File: config.mk
export PLATFORM = ihp-sg13g2
export DESIGN_NAME = poseidon_input_assembler_flat
export DESIGN_NICKNAME = d
export VERILOG_FILES = /design/src/rtl/poseidon_input_assembler_if.sv /design/src/rtl/poseidon_input_assembler.sv /design/src/flat_wrapper.sv
export SDC_FILE = /design/constraint.sdc
export NUM_CORES = 2
export LEC_CHECK = 0
export ABC_AREA = 1
export BUFFER_PORTS_ARGS = -buffer_cell sg13g2_buf_2
export CELL_PAD_IN_SITES_DETAIL_PLACEMENT = 1
export CELL_PAD_IN_SITES_GLOBAL_PLACEMENT = 2
export CORE_MARGIN = 20
export CORE_UTILIZATION = 40
export CTS_CLUSTER_SIZE = 8
export DETAILED_ROUTE_END_ITERATION = 10
export HOLD_SLACK_MARGIN = 0.12
export PLACE_DENSITY_LB_ADDON = 0.1
export SLEW_MARGIN = 10
export SYNTH_ARGS = -nofsm -noshare
export SYNTH_HDL_FRONTEND = slang
export SYNTH_SLANG_ARGS = --single-unit
export TNS_END_PERCENT = 50
File: constraint.sdc
create_clock -name clk -period 3.5 [get_ports clk]
set_input_delay 0.175 -clock clk [delete_from_list [all_inputs] [get_ports clk]]
set_output_delay 0.175 -clock clk [all_outputs]
set_load 0.01 [all_outputs]
File: src/rtl/poseidon_input_assembler_if.sv
// Stream bundle for poseidon_input_assembler: beat input, assembled-state output and framing status.
// slave is the assembler side, master is the host/core side that drives beats and consumes states.
interface poseidon_input_assembler_if #(
    parameter int WIDTH = 255,
    parameter int ELEMS = 3
);
    logic                   io_input_valid;
    logic                   io_input_ready;
    logic                   io_input_last;
    logic [WIDTH-1:0]       io_input_payload;
    logic                   io_state_valid;
    logic                   io_state_ready;
    logic [WIDTH*ELEMS-1:0] io_state_payload;
    logic                   io_frame_err;
    logic [15:0]            io_err_count;
    logic [15:0]            io_pkt_count;

    modport slave (
        input  io_input_valid, io_input_last, io_input_payload, io_state_ready,
        output io_input_ready, io_state_valid, io_state_payload,
        output io_frame_err, io_err_count, io_pkt_count
    );

    modport master (
        output io_input_valid, io_input_last, io_input_payload, io_state_ready,
        input  io_input_ready, io_state_valid, io_state_payload,
        input  io_frame_err, io_err_count, io_pkt_count
    );
endinterface

File: src/rtl/poseidon_input_assembler.sv
// Groups ELEMS field-element beats into one permutation state, checks framing, buffers states in a FWFT FIFO.
// Optional macro POSEIDON_ASM_PAD_SHORT_EN: short packets are zero-padded and pushed instead of flagged.
module poseidon_input_assembler #(
    parameter int WIDTH = 255,
    parameter int ELEMS = 3,
    parameter int DEPTH = 2
) (
    input  logic clk,
    input  logic resetn,
    poseidon_input_assembler_if.slave bus
);
    localparam int IDXW = $clog2(ELEMS);
    localparam int PW   = $clog2(DEPTH);
    localparam int SW   = WIDTH * ELEMS;
    localparam logic [IDXW-1:0] LAST_IDX = IDXW'(ELEMS - 1);
    localparam logic [0:0] COLLECT = 1'b0;
    localparam logic [0:0] DROP    = 1'b1;

    logic [0:0]       fsm;
    logic [IDXW-1:0]  idx;
    logic [WIDTH-1:0] slots [ELEMS-1];
    logic [SW-1:0]    push_word;
    logic [SW-1:0]    mem [DEPTH];
    logic [PW-1:0]    wr_ptr;
    logic [PW-1:0]    rd_ptr;
    logic [PW:0]      count;
    logic             frame_err;
    logic [15:0]      err_count;
    logic [15:0]      pkt_count;
    logic             accept;
    logic             at_last;
    logic             fifo_full;
    logic             collecting;
    logic             push;
    logic             pop;
    logic             short_err;
    logic             long_err;

    assign at_last    = (idx == LAST_IDX);
    assign fifo_full  = (count == (PW+1)'(DEPTH));
    assign collecting = (fsm == COLLECT);
    assign accept     = bus.io_input_valid && bus.io_input_ready;
    assign pop        = bus.io_state_valid && bus.io_state_ready;
    assign long_err   = accept && collecting && at_last && !bus.io_input_last;

`ifdef POSEIDON_ASM_PAD_SHORT_EN
    // Any final beat pushes a state here, so a short last beat must also wait for FIFO space.
    assign bus.io_input_ready = (fsm == DROP) || !fifo_full || (!at_last && !bus.io_input_last);
    assign push      = accept && collecting && bus.io_input_last;
    assign short_err = 1'b0;
`else
    assign bus.io_input_ready = (fsm == DROP) || !at_last || !fifo_full;
    assign push      = accept && collecting && at_last && bus.io_input_last;
    assign short_err = accept && collecting && !at_last && bus.io_input_last;
`endif

    // Elements above the current beat are left zero, which is the padding for short packets.
    always_comb begin
        push_word = '0;
        for (int k = 0; k < ELEMS; k++) begin
            if (IDXW'(k) == idx) begin
                push_word[k*WIDTH +: WIDTH] = bus.io_input_payload;
            end else if (IDXW'(k) < idx && k < ELEMS - 1) begin
                push_word[k*WIDTH +: WIDTH] = slots[k];
            end
        end
    end

    always_ff @(posedge clk) begin
        for (int k = 0; k < ELEMS - 1; k++) begin
            if (accept && collecting && idx == IDXW'(k)) begin
                slots[k] <= bus.io_input_payload;
            end
        end
    end

    always_ff @(posedge clk or negedge resetn) begin
        if (!resetn) begin
            fsm <= COLLECT;
            idx <= '0;
        end else if (accept) begin
            if (fsm == DROP) begin
                if (bus.io_input_last) begin
                    fsm <= COLLECT;
                    idx <= '0;
                end
            end else if (bus.io_input_last || at_last) begin
                idx <= '0;
                if (at_last && !bus.io_input_last) begin
                    fsm <= DROP;
                end
            end else begin
                idx <= idx + 1'b1;
            end
        end
    end

    always_ff @(posedge clk or negedge resetn) begin
        if (!resetn) begin
            frame_err <= 1'b0;
            err_count <= '0;
            pkt_count <= '0;
        end else begin
            frame_err <= short_err || long_err;
            if ((short_err || long_err) && err_count != 16'hFFFF) begin
                err_count <= err_count + 16'd1;
            end
            if (push) begin
                pkt_count <= pkt_count + 16'd1;
            end
        end
    end

    always_ff @(posedge clk or negedge resetn) begin
        if (!resetn) begin
            for (int k = 0; k < DEPTH; k++) begin
                mem[k] <= '0;
            end
            wr_ptr <= '0;
            rd_ptr <= '0;
            count  <= '0;
        end else begin
            if (push) begin
                mem[wr_ptr] <= push_word;
                wr_ptr      <= wr_ptr + 1'b1;
            end
            if (pop) begin
                rd_ptr <= rd_ptr + 1'b1;
            end
            case ({push, pop})
                2'b10:   count <= count + 1'b1;
                2'b01:   count <= count - 1'b1;
                default: count <= count;
            endcase
        end
    end

    assign bus.io_state_valid   = (count != '0);
    assign bus.io_state_payload = mem[rd_ptr];
    assign bus.io_frame_err     = frame_err;
    assign bus.io_err_count     = err_count;
    assign bus.io_pkt_count     = pkt_count;
endmodule

File: src/flat_wrapper.sv
// flat-port wrapper written by rule: the top's interface ports become plain ports
module poseidon_input_assembler_flat 
#(
    parameter int WIDTH = 255,
    parameter int ELEMS = 3,
    parameter int DEPTH = 2
)
  (clk, resetn, bus_io_input_valid, bus_io_input_last, bus_io_input_payload, bus_io_state_ready, bus_io_input_ready, bus_io_state_valid, bus_io_state_payload, bus_io_frame_err, bus_io_err_count, bus_io_pkt_count);
  poseidon_input_assembler_if #(.WIDTH(WIDTH), .ELEMS(ELEMS)) bus_i ();
  input  logic clk;
  input  logic resetn;
  input wire logic [$bits(bus_i.io_input_valid)-1:0] bus_io_input_valid;
  input wire logic [$bits(bus_i.io_input_last)-1:0] bus_io_input_last;
  input wire logic [$bits(bus_i.io_input_payload)-1:0] bus_io_input_payload;
  input wire logic [$bits(bus_i.io_state_ready)-1:0] bus_io_state_ready;
  output wire logic [$bits(bus_i.io_input_ready)-1:0] bus_io_input_ready;
  output wire logic [$bits(bus_i.io_state_valid)-1:0] bus_io_state_valid;
  output wire logic [$bits(bus_i.io_state_payload)-1:0] bus_io_state_payload;
  output wire logic [$bits(bus_i.io_frame_err)-1:0] bus_io_frame_err;
  output wire logic [$bits(bus_i.io_err_count)-1:0] bus_io_err_count;
  output wire logic [$bits(bus_i.io_pkt_count)-1:0] bus_io_pkt_count;
  assign bus_i.io_input_valid = bus_io_input_valid;
  assign bus_i.io_input_last = bus_io_input_last;
  assign bus_i.io_input_payload = bus_io_input_payload;
  assign bus_i.io_state_ready = bus_io_state_ready;
  assign bus_io_input_ready = bus_i.io_input_ready;
  assign bus_io_state_valid = bus_i.io_state_valid;
  assign bus_io_state_payload = bus_i.io_state_payload;
  assign bus_io_frame_err = bus_i.io_frame_err;
  assign bus_io_err_count = bus_i.io_err_count;
  assign bus_io_pkt_count = bus_i.io_pkt_count;
  poseidon_input_assembler #(.WIDTH(WIDTH), .ELEMS(ELEMS), .DEPTH(DEPTH)) u_core (.clk(clk), .resetn(resetn), .bus(bus_i));
endmodule
### Yosys cells after proc, flatten, opt, wreduce, memory -nomap -nowiden

Memory sizes are Yosys's and may differ from the RTL's.
Cells that the tools add are included.

* memory bits (writable): 510
* register bits: 1570
* output and inout port bits: 800
* word-level logic and storage cells: 86
* memories kept: 1

* multiplexer cells: 26
* reductions and logical operators: 25
* eq/ne operators: 9
* bitwise operators: 3
* order comparisons: 5
* add/subtract/negate cells: 7

Memory list
* u_core.slots: depth 2, width 255, rd ports 2, clocked after Yosys merged registers in 0, write ports 1, line poseidon_input_assembler.sv:21 `logic [WIDTH-1:0] slots [ELEMS-1];`

Operators by type and width (number)
* 765-bit two-way mux: 4
* 1530-bit bitwise mux: 1
* 255-bit two-way mux: 6
* 765-bit demux with 1-bit select: 1
* 255-bit OR reduction: 1
* 16-bit by 1-bit adder with 16-bit output (second input constant): 2
* 16-bit inequality test (second input constant): 1
* 1-bit logical AND: 13
* 1-bit two-way mux: 10
* 2-bit equality test (second input constant): 3
* 2-bit two-way mux: 3
* 2-bit by 1-bit adder with 2-bit output (second input constant): 2
* 2-bit by 1-bit equality test with 1-bit output (second input constant): 2
* 2-bit greater-or-equal comparator (second input constant): 2
* 1-bit logical OR: 4
* 1-bit by 2-bit < comparator with 1-bit output (first input constant): 2
* 1-bit NOT with 2-bit output: 2
* 2-bit one-hot mux with 2 select lines: 1
* 2-bit nonzero test: 2
* 1-bit zero test: 3
* 1-bit adder (second input constant): 2
* 1-bit by 2-bit equality test with 1-bit output (first input constant): 1
* 2-bit equality test (first input constant): 1
* 2-bit zero test: 1
* 5 further kinds: 5

### Longest topological paths before layout

* word-level depth: 11
* gate-level depth with buffers: 15

### Worst setup path after synthesis

OpenSTA, ideal clock, no wires.

* path type: register -> register
* from: register u_core.err_count[0], in the netlist u_core.bus.io_err_count[0]
* to: register u_core.err_count[5], in the netlist u_core.bus.io_err_count[5]
* setup time: 119 ps
* data required time: 3381 ps
* stages on the path, launching flop included: 16
* path buffers: 5
* clock period less this slack: 1635 ps
* arrival time: 1516 ps
* setup slack: 1865 ps
* cell sequence: dfrbpq_1 buf_8 nand2_2 nor3_2 nand4_1 buf_4 nor3_2 nand3_1 buf_4 nor3_2 nand3_1 buf_4 nand2_2 buf_16 nand2_2 nand2_2

* word-level cells in the longest chain between the ends: 2
* elaborated cells between the ends (all ways): 3
* classes of those cells: 1 x add/sub; 1 x eq/ne; 1 x reduce/logical

Ends and longest elaborated chain
* start: declaration: line poseidon_input_assembler.sv:28 `logic [15:0] err_count;`
* start signal: assignment: line poseidon_input_assembler.sv:106 `err_count <= err_count + 16'd1;`
* parallel branches: the longest is 2 deep, another holds 16-bit by 1-bit adder with 16-bit output

Several ways; the timed one is not identified.
A chain may end at the register's enable or synchronous reset.

### Worst setup path in the final report

* from: register u_core.idx[1]
* to: register u_core.mem[634] in the netlist's numbering

* word-level cells in the longest chain between the ends: 8
* elaborated cells between the ends (all ways): 11
* classes of those cells: 2 x eq/ne; 2 x mux; 7 x reduce/logical

Ends and longest elaborated chain
* start: declaration: line poseidon_input_assembler.sv:20 `logic [IDXW-1:0] idx;`
* start signal: assignment: line poseidon_input_assembler.sv:93 `idx <= idx + 1'b1;`
* 2-bit equality test: line poseidon_input_assembler.sv:39, poseidon_input_assembler.sv:61
* 1-bit zero test: line poseidon_input_assembler.sv:52 `assign bus.io_input_ready = (fsm == DROP) || !at_last || !fifo_full;`
* 1-bit logical OR (2 in series): line poseidon_input_assembler.sv:52
* 1-bit logical AND: line poseidon_input_assembler.sv:42 `assign accept = bus.io_input_valid && bus.io_input_ready;`
* 1-bit logical AND (3 in series): line poseidon_input_assembler.sv:53 `assign push = accept && collecting && at_last && bus.io_input_last;`
* end signal: indexed assignment: line poseidon_input_assembler.sv:124 `mem[wr_ptr] <= push_word;`
* end: declaration: line poseidon_input_assembler.sv:23 `logic [SW-1:0] mem [DEPTH];`

Parallel ways exist; a longest one is shown, timed or not.

==> flow_metrics.env <==
export IMPL_status="finished, violations left"
export IMPL_violations="max-fanout violations"
export IMPL_path_buf_inv=7
export IMPL_slowest_stage="inv_1"
export IMPL_fin_ws_ns=0.8847
export IMPL_max_slew_margin=0.7439
export IMPL_cts_setup_buffers=0
export IMPL_p_per_area_nw_per_um2=460.7
export IMPL_io_buffers=1059
export IMPL_synth_seq_cells=2080
export IMPL_die_w_um=691.5
export IMPL_grt_pass1_vias=83960
export IMPL_max_cap_violations=0
export IMPL_fp_row_count=171
export IMPL_crit_path_end_kind="flip-flop"
export IMPL_max_stage_delay_ns=0.40
export IMPL_routedWlPerCell_um=36.62
export IMPL_synth_xor_area_share=0.002223
export IMPL_tritoncts="built"
export IMPL_antenna_found_initial=9
export IMPL_grt_usage=0.1200
export IMPL_htreeDepth=6
export IMPL_cp_arrival_ns=2.96
export IMPL_gp_congestion=0.5731
export IMPL_firstDrtPassIters=5
export IMPL_path_class="flip-flop to flip-flop"
export IMPL_n_tap_cell=0
export IMPL_period_minus_slack_ns=2.615
export IMPL_wl_um=462500
export IMPL_drive_above_1_share=0.1196
export IMPL_synthMuxAreaShare=0.05461
export IMPL_hold_viol=0
export IMPL_worst_path_most_repeated_cell="buf_1"
export IMPL_cp_required_ns=3.85
export IMPL_stdcell_count=12630
export IMPL_cpLargestDelayFamily="buffers and inverters"
export IMPL_fanout_violations=1
export IMPL_core_area_um2=421000
export IMPL_drt_iter0_drc=3390
export IMPL_place_inst=11890
export IMPL_die_area_um2=478200
export IMPL_start_util=0.4033
export IMPL_min_period_over_period=0.7472
export IMPL_pin_count=1060
export IMPL_ir_worst_vdd_mv=10.01
export IMPL_grt_first_pass_wirelength_um=671900
export IMPL_clkTransAtPathRegs_ns=0.02
export IMPL_synth_simple_area_share=0.1204
export IMPL_antennaDiodeCount=0
export IMPL_insertion_delay_ns=0.47
export IMPL_dp_slack_ns=0.7351
export IMPL_hold_path_class="flip-flop to flip-flop"
export IMPL_grt_max_degree=17
export IMPL_tightest_slew_ns=0.6422
export IMPL_vias=77140
export IMPL_path_max_fanout=8
export IMPL_ys_types=27
export IMPL_fin_nets=12880
export IMPL_crit_path_start_kind="flip-flop"
export IMPL_cp_cell_sequence="nor2b_1, buf_1, inv_1, nor2b_1, nand2_2, nor2_1, inv_1, buf_2, buf_2, buf_1, buf_1, nor3_1, a21o_1"
export IMPL_area_growth_syn_to_layout_pct=23.50
export IMPL_clock_sinks=2080
export IMPL_die_y_um=691.5
export IMPL_fmax_ghz=0.3824
export IMPL_syn_avg_cell_area_um2=17.55
export IMPL_grt_remaining_overflow=0
export IMPL_dpl_instance_area_um2=187400
export IMPL_drc=0
export IMPL_setup_violations=0
export IMPL_viasPerCell=6.108
export IMPL_synth_compound_area_frac=0.1586
export IMPL_synth_comb_area_leader="compound AO/OA/AOI/OAI gates"
export IMPL_finalSetupTns_ns=0
export IMPL_mappedNetlistArea_um2=169800
export IMPL_drv_slew=0
export IMPL_finalInstanceArea_um2=209700
export IMPL_seq_area_frac_synth=0.6001
export IMPL_cts_hold_buf=387
export IMPL_skew_ns=0.01316
export IMPL_synth_cells=9673
export IMPL_leakagePower_uw=13.54
export IMPL_yosys_warnings=1
export IMPL_post_cts_resize_count=0
export IMPL_final_antenna_net_count=0
export IMPL_cts_buffers=341
export IMPL_root_buffer="buf_16"
export IMPL_dp_final_hpwl_um=371900
export IMPL_num_fill_cells=27200
export IMPL_clockBufferDepth=4
export IMPL_rsz0062_at_grt="no"
export IMPL_power_uw=96620
## cells in the mapped netlist, drive strengths merged
| library cell | n | area share |
|---|---|---|
| xor2 | 7 | 0.00060 |
| nand3 | 273 | 0.015 |
| dfrbpq | 2080 | 0.60 |
| a22oi | 256 | 0.016 |
| nand2 | 1326 | 0.057 |
| inv | 792 | 0.025 |
| o21ai | 1537 | 0.082 |
| mux2 | 511 | 0.055 |
| xnor2 | 19 | 0.0016 |
| nand3b | 1 | 0.000075 |
| a21o | 255 | 0.019 |
| nand2b | 2 | 0.00011 |
| a21oi | 768 | 0.041 |
| buf | 787 | 0.039 |
| tiehi | 1 | 0.000043 |
| nor2 | 778 | 0.033 |
| nor2b | 11 | 0.00059 |
| nand4 | 5 | 0.00032 |
| nor3 | 264 | 0.014 |
## worst paths after layout
check | endpoint | cells after the start | slack, ns | start
worst max register to register | u_core.mem[634]$_DFFE_PN0P_ | 13 | 0.88 | u_core.idx[1]$_DFFE_PN0P_
worst max-delay path | u_core.mem[634]$_DFFE_PN0P_ | 13 | 0.88 | u_core.idx[1]$_DFFE_PN0P_
worst min register to register | u_core.slots[0][483]$_DFFE_PP_ | 2 | 0.29 | u_core.slots[0][483]$_DFFE_PP_
worst min-delay path | u_core.slots[0][483]$_DFFE_PP_ | 2 | 0.29 | u_core.slots[0][483]$_DFFE_PP_
max in group asynchronous | u_core.mem[1164]$_DFFE_PN0P_ | 6 | 2.16 | resetn
min in group asynchronous | u_core.mem[519]$_DFFE_PN0P_ | 2 | 0.34 | resetn
## cell usage in the layout, fill, tap and decap left out, types with 3 or more instances in the layout
cell           count
nor3_1           261
nor2_1           777
xor2_1             7
a22oi_1          256
a21oi_1          768
xnor2_1           19
inv_1            791
a21o_1           255
buf_16           354
nand2_2           23
dfrbpq_1        2080
mux2_1           511
tiehi            510
buf_1           1365
nand2_1         1303
dlygate4sd3_1    387
nor2b_1           11
buf_8             15
nand3_1          273
nor3_2             3
buf_4              7
nand4_1            5
buf_2           1107
o21ai_1         1537
## flip-flops by register name (all words and copies together), names as in the netlist
name	flops
u_core.slots	510
u_core.count	2
u_core.idx	2
u_core.bus.io_frame_err	1
u_core.wr_ptr	1
u_core.mem	1530
u_core.fsm	1
u_core.bus.io_err_count	16
u_core.rd_ptr	1
u_core.bus.io_pkt_count	16
## through the flow
stage | utilization | hold WS [ns]
final | 0.4981 | 0.2858
after global placement | 0.4451 | 0.2777
after CTS | 0.4981 | 0.1202
after floorplan | - | 0.2687
after global routing | 0.4981 | 0.1248
after detailed placement | 0.4451 | 0.2817
## routing by layer
metal	part of all wire	global-route usage	routed length (um)
Metal5	0.00014	0	63
Metal4	0.013	0.001474	6138
Metal3	0.48	0.2107	222800
Metal2	0.50	0.2728	233500
## layout make-up
cell class	count	area (um^2)	share of cell area
sequential	2080	101900	0.4859
multi-input combinational	6013	57020	0.2719
timing repair buffer	2882	26770	0.1276
clock buffer	353	16010	0.07635
inverter	792	4313	0.02057
tie	510	3701	0.01765
## power breakdown
part,total [uW],internal [uW],switching [uW]
registers,48500,45600,2840
logic,25900,9910,16000
clock network,22300,14700,7590
total,96600,70200,26400
## cell families (layout without fill, tap and decap cells)
logic type	after synthesis	count (layout)
AOI/OAI and AO/OA	2816	2816
other	1	510
buffers and inverters	1579	4027
DFF	2080	2080
xor gates and xnor gates	26	26
muxes	511	511
and+or+nand+nor	2660	2660
## tightest hold or removal path: stages, from the launching register on
cell	delay, ns
dfrbpq_1	0.17
nand2_1	0.04
o21ai_1	0.04
Note: power is estimated with default switching activity, not from simulation.
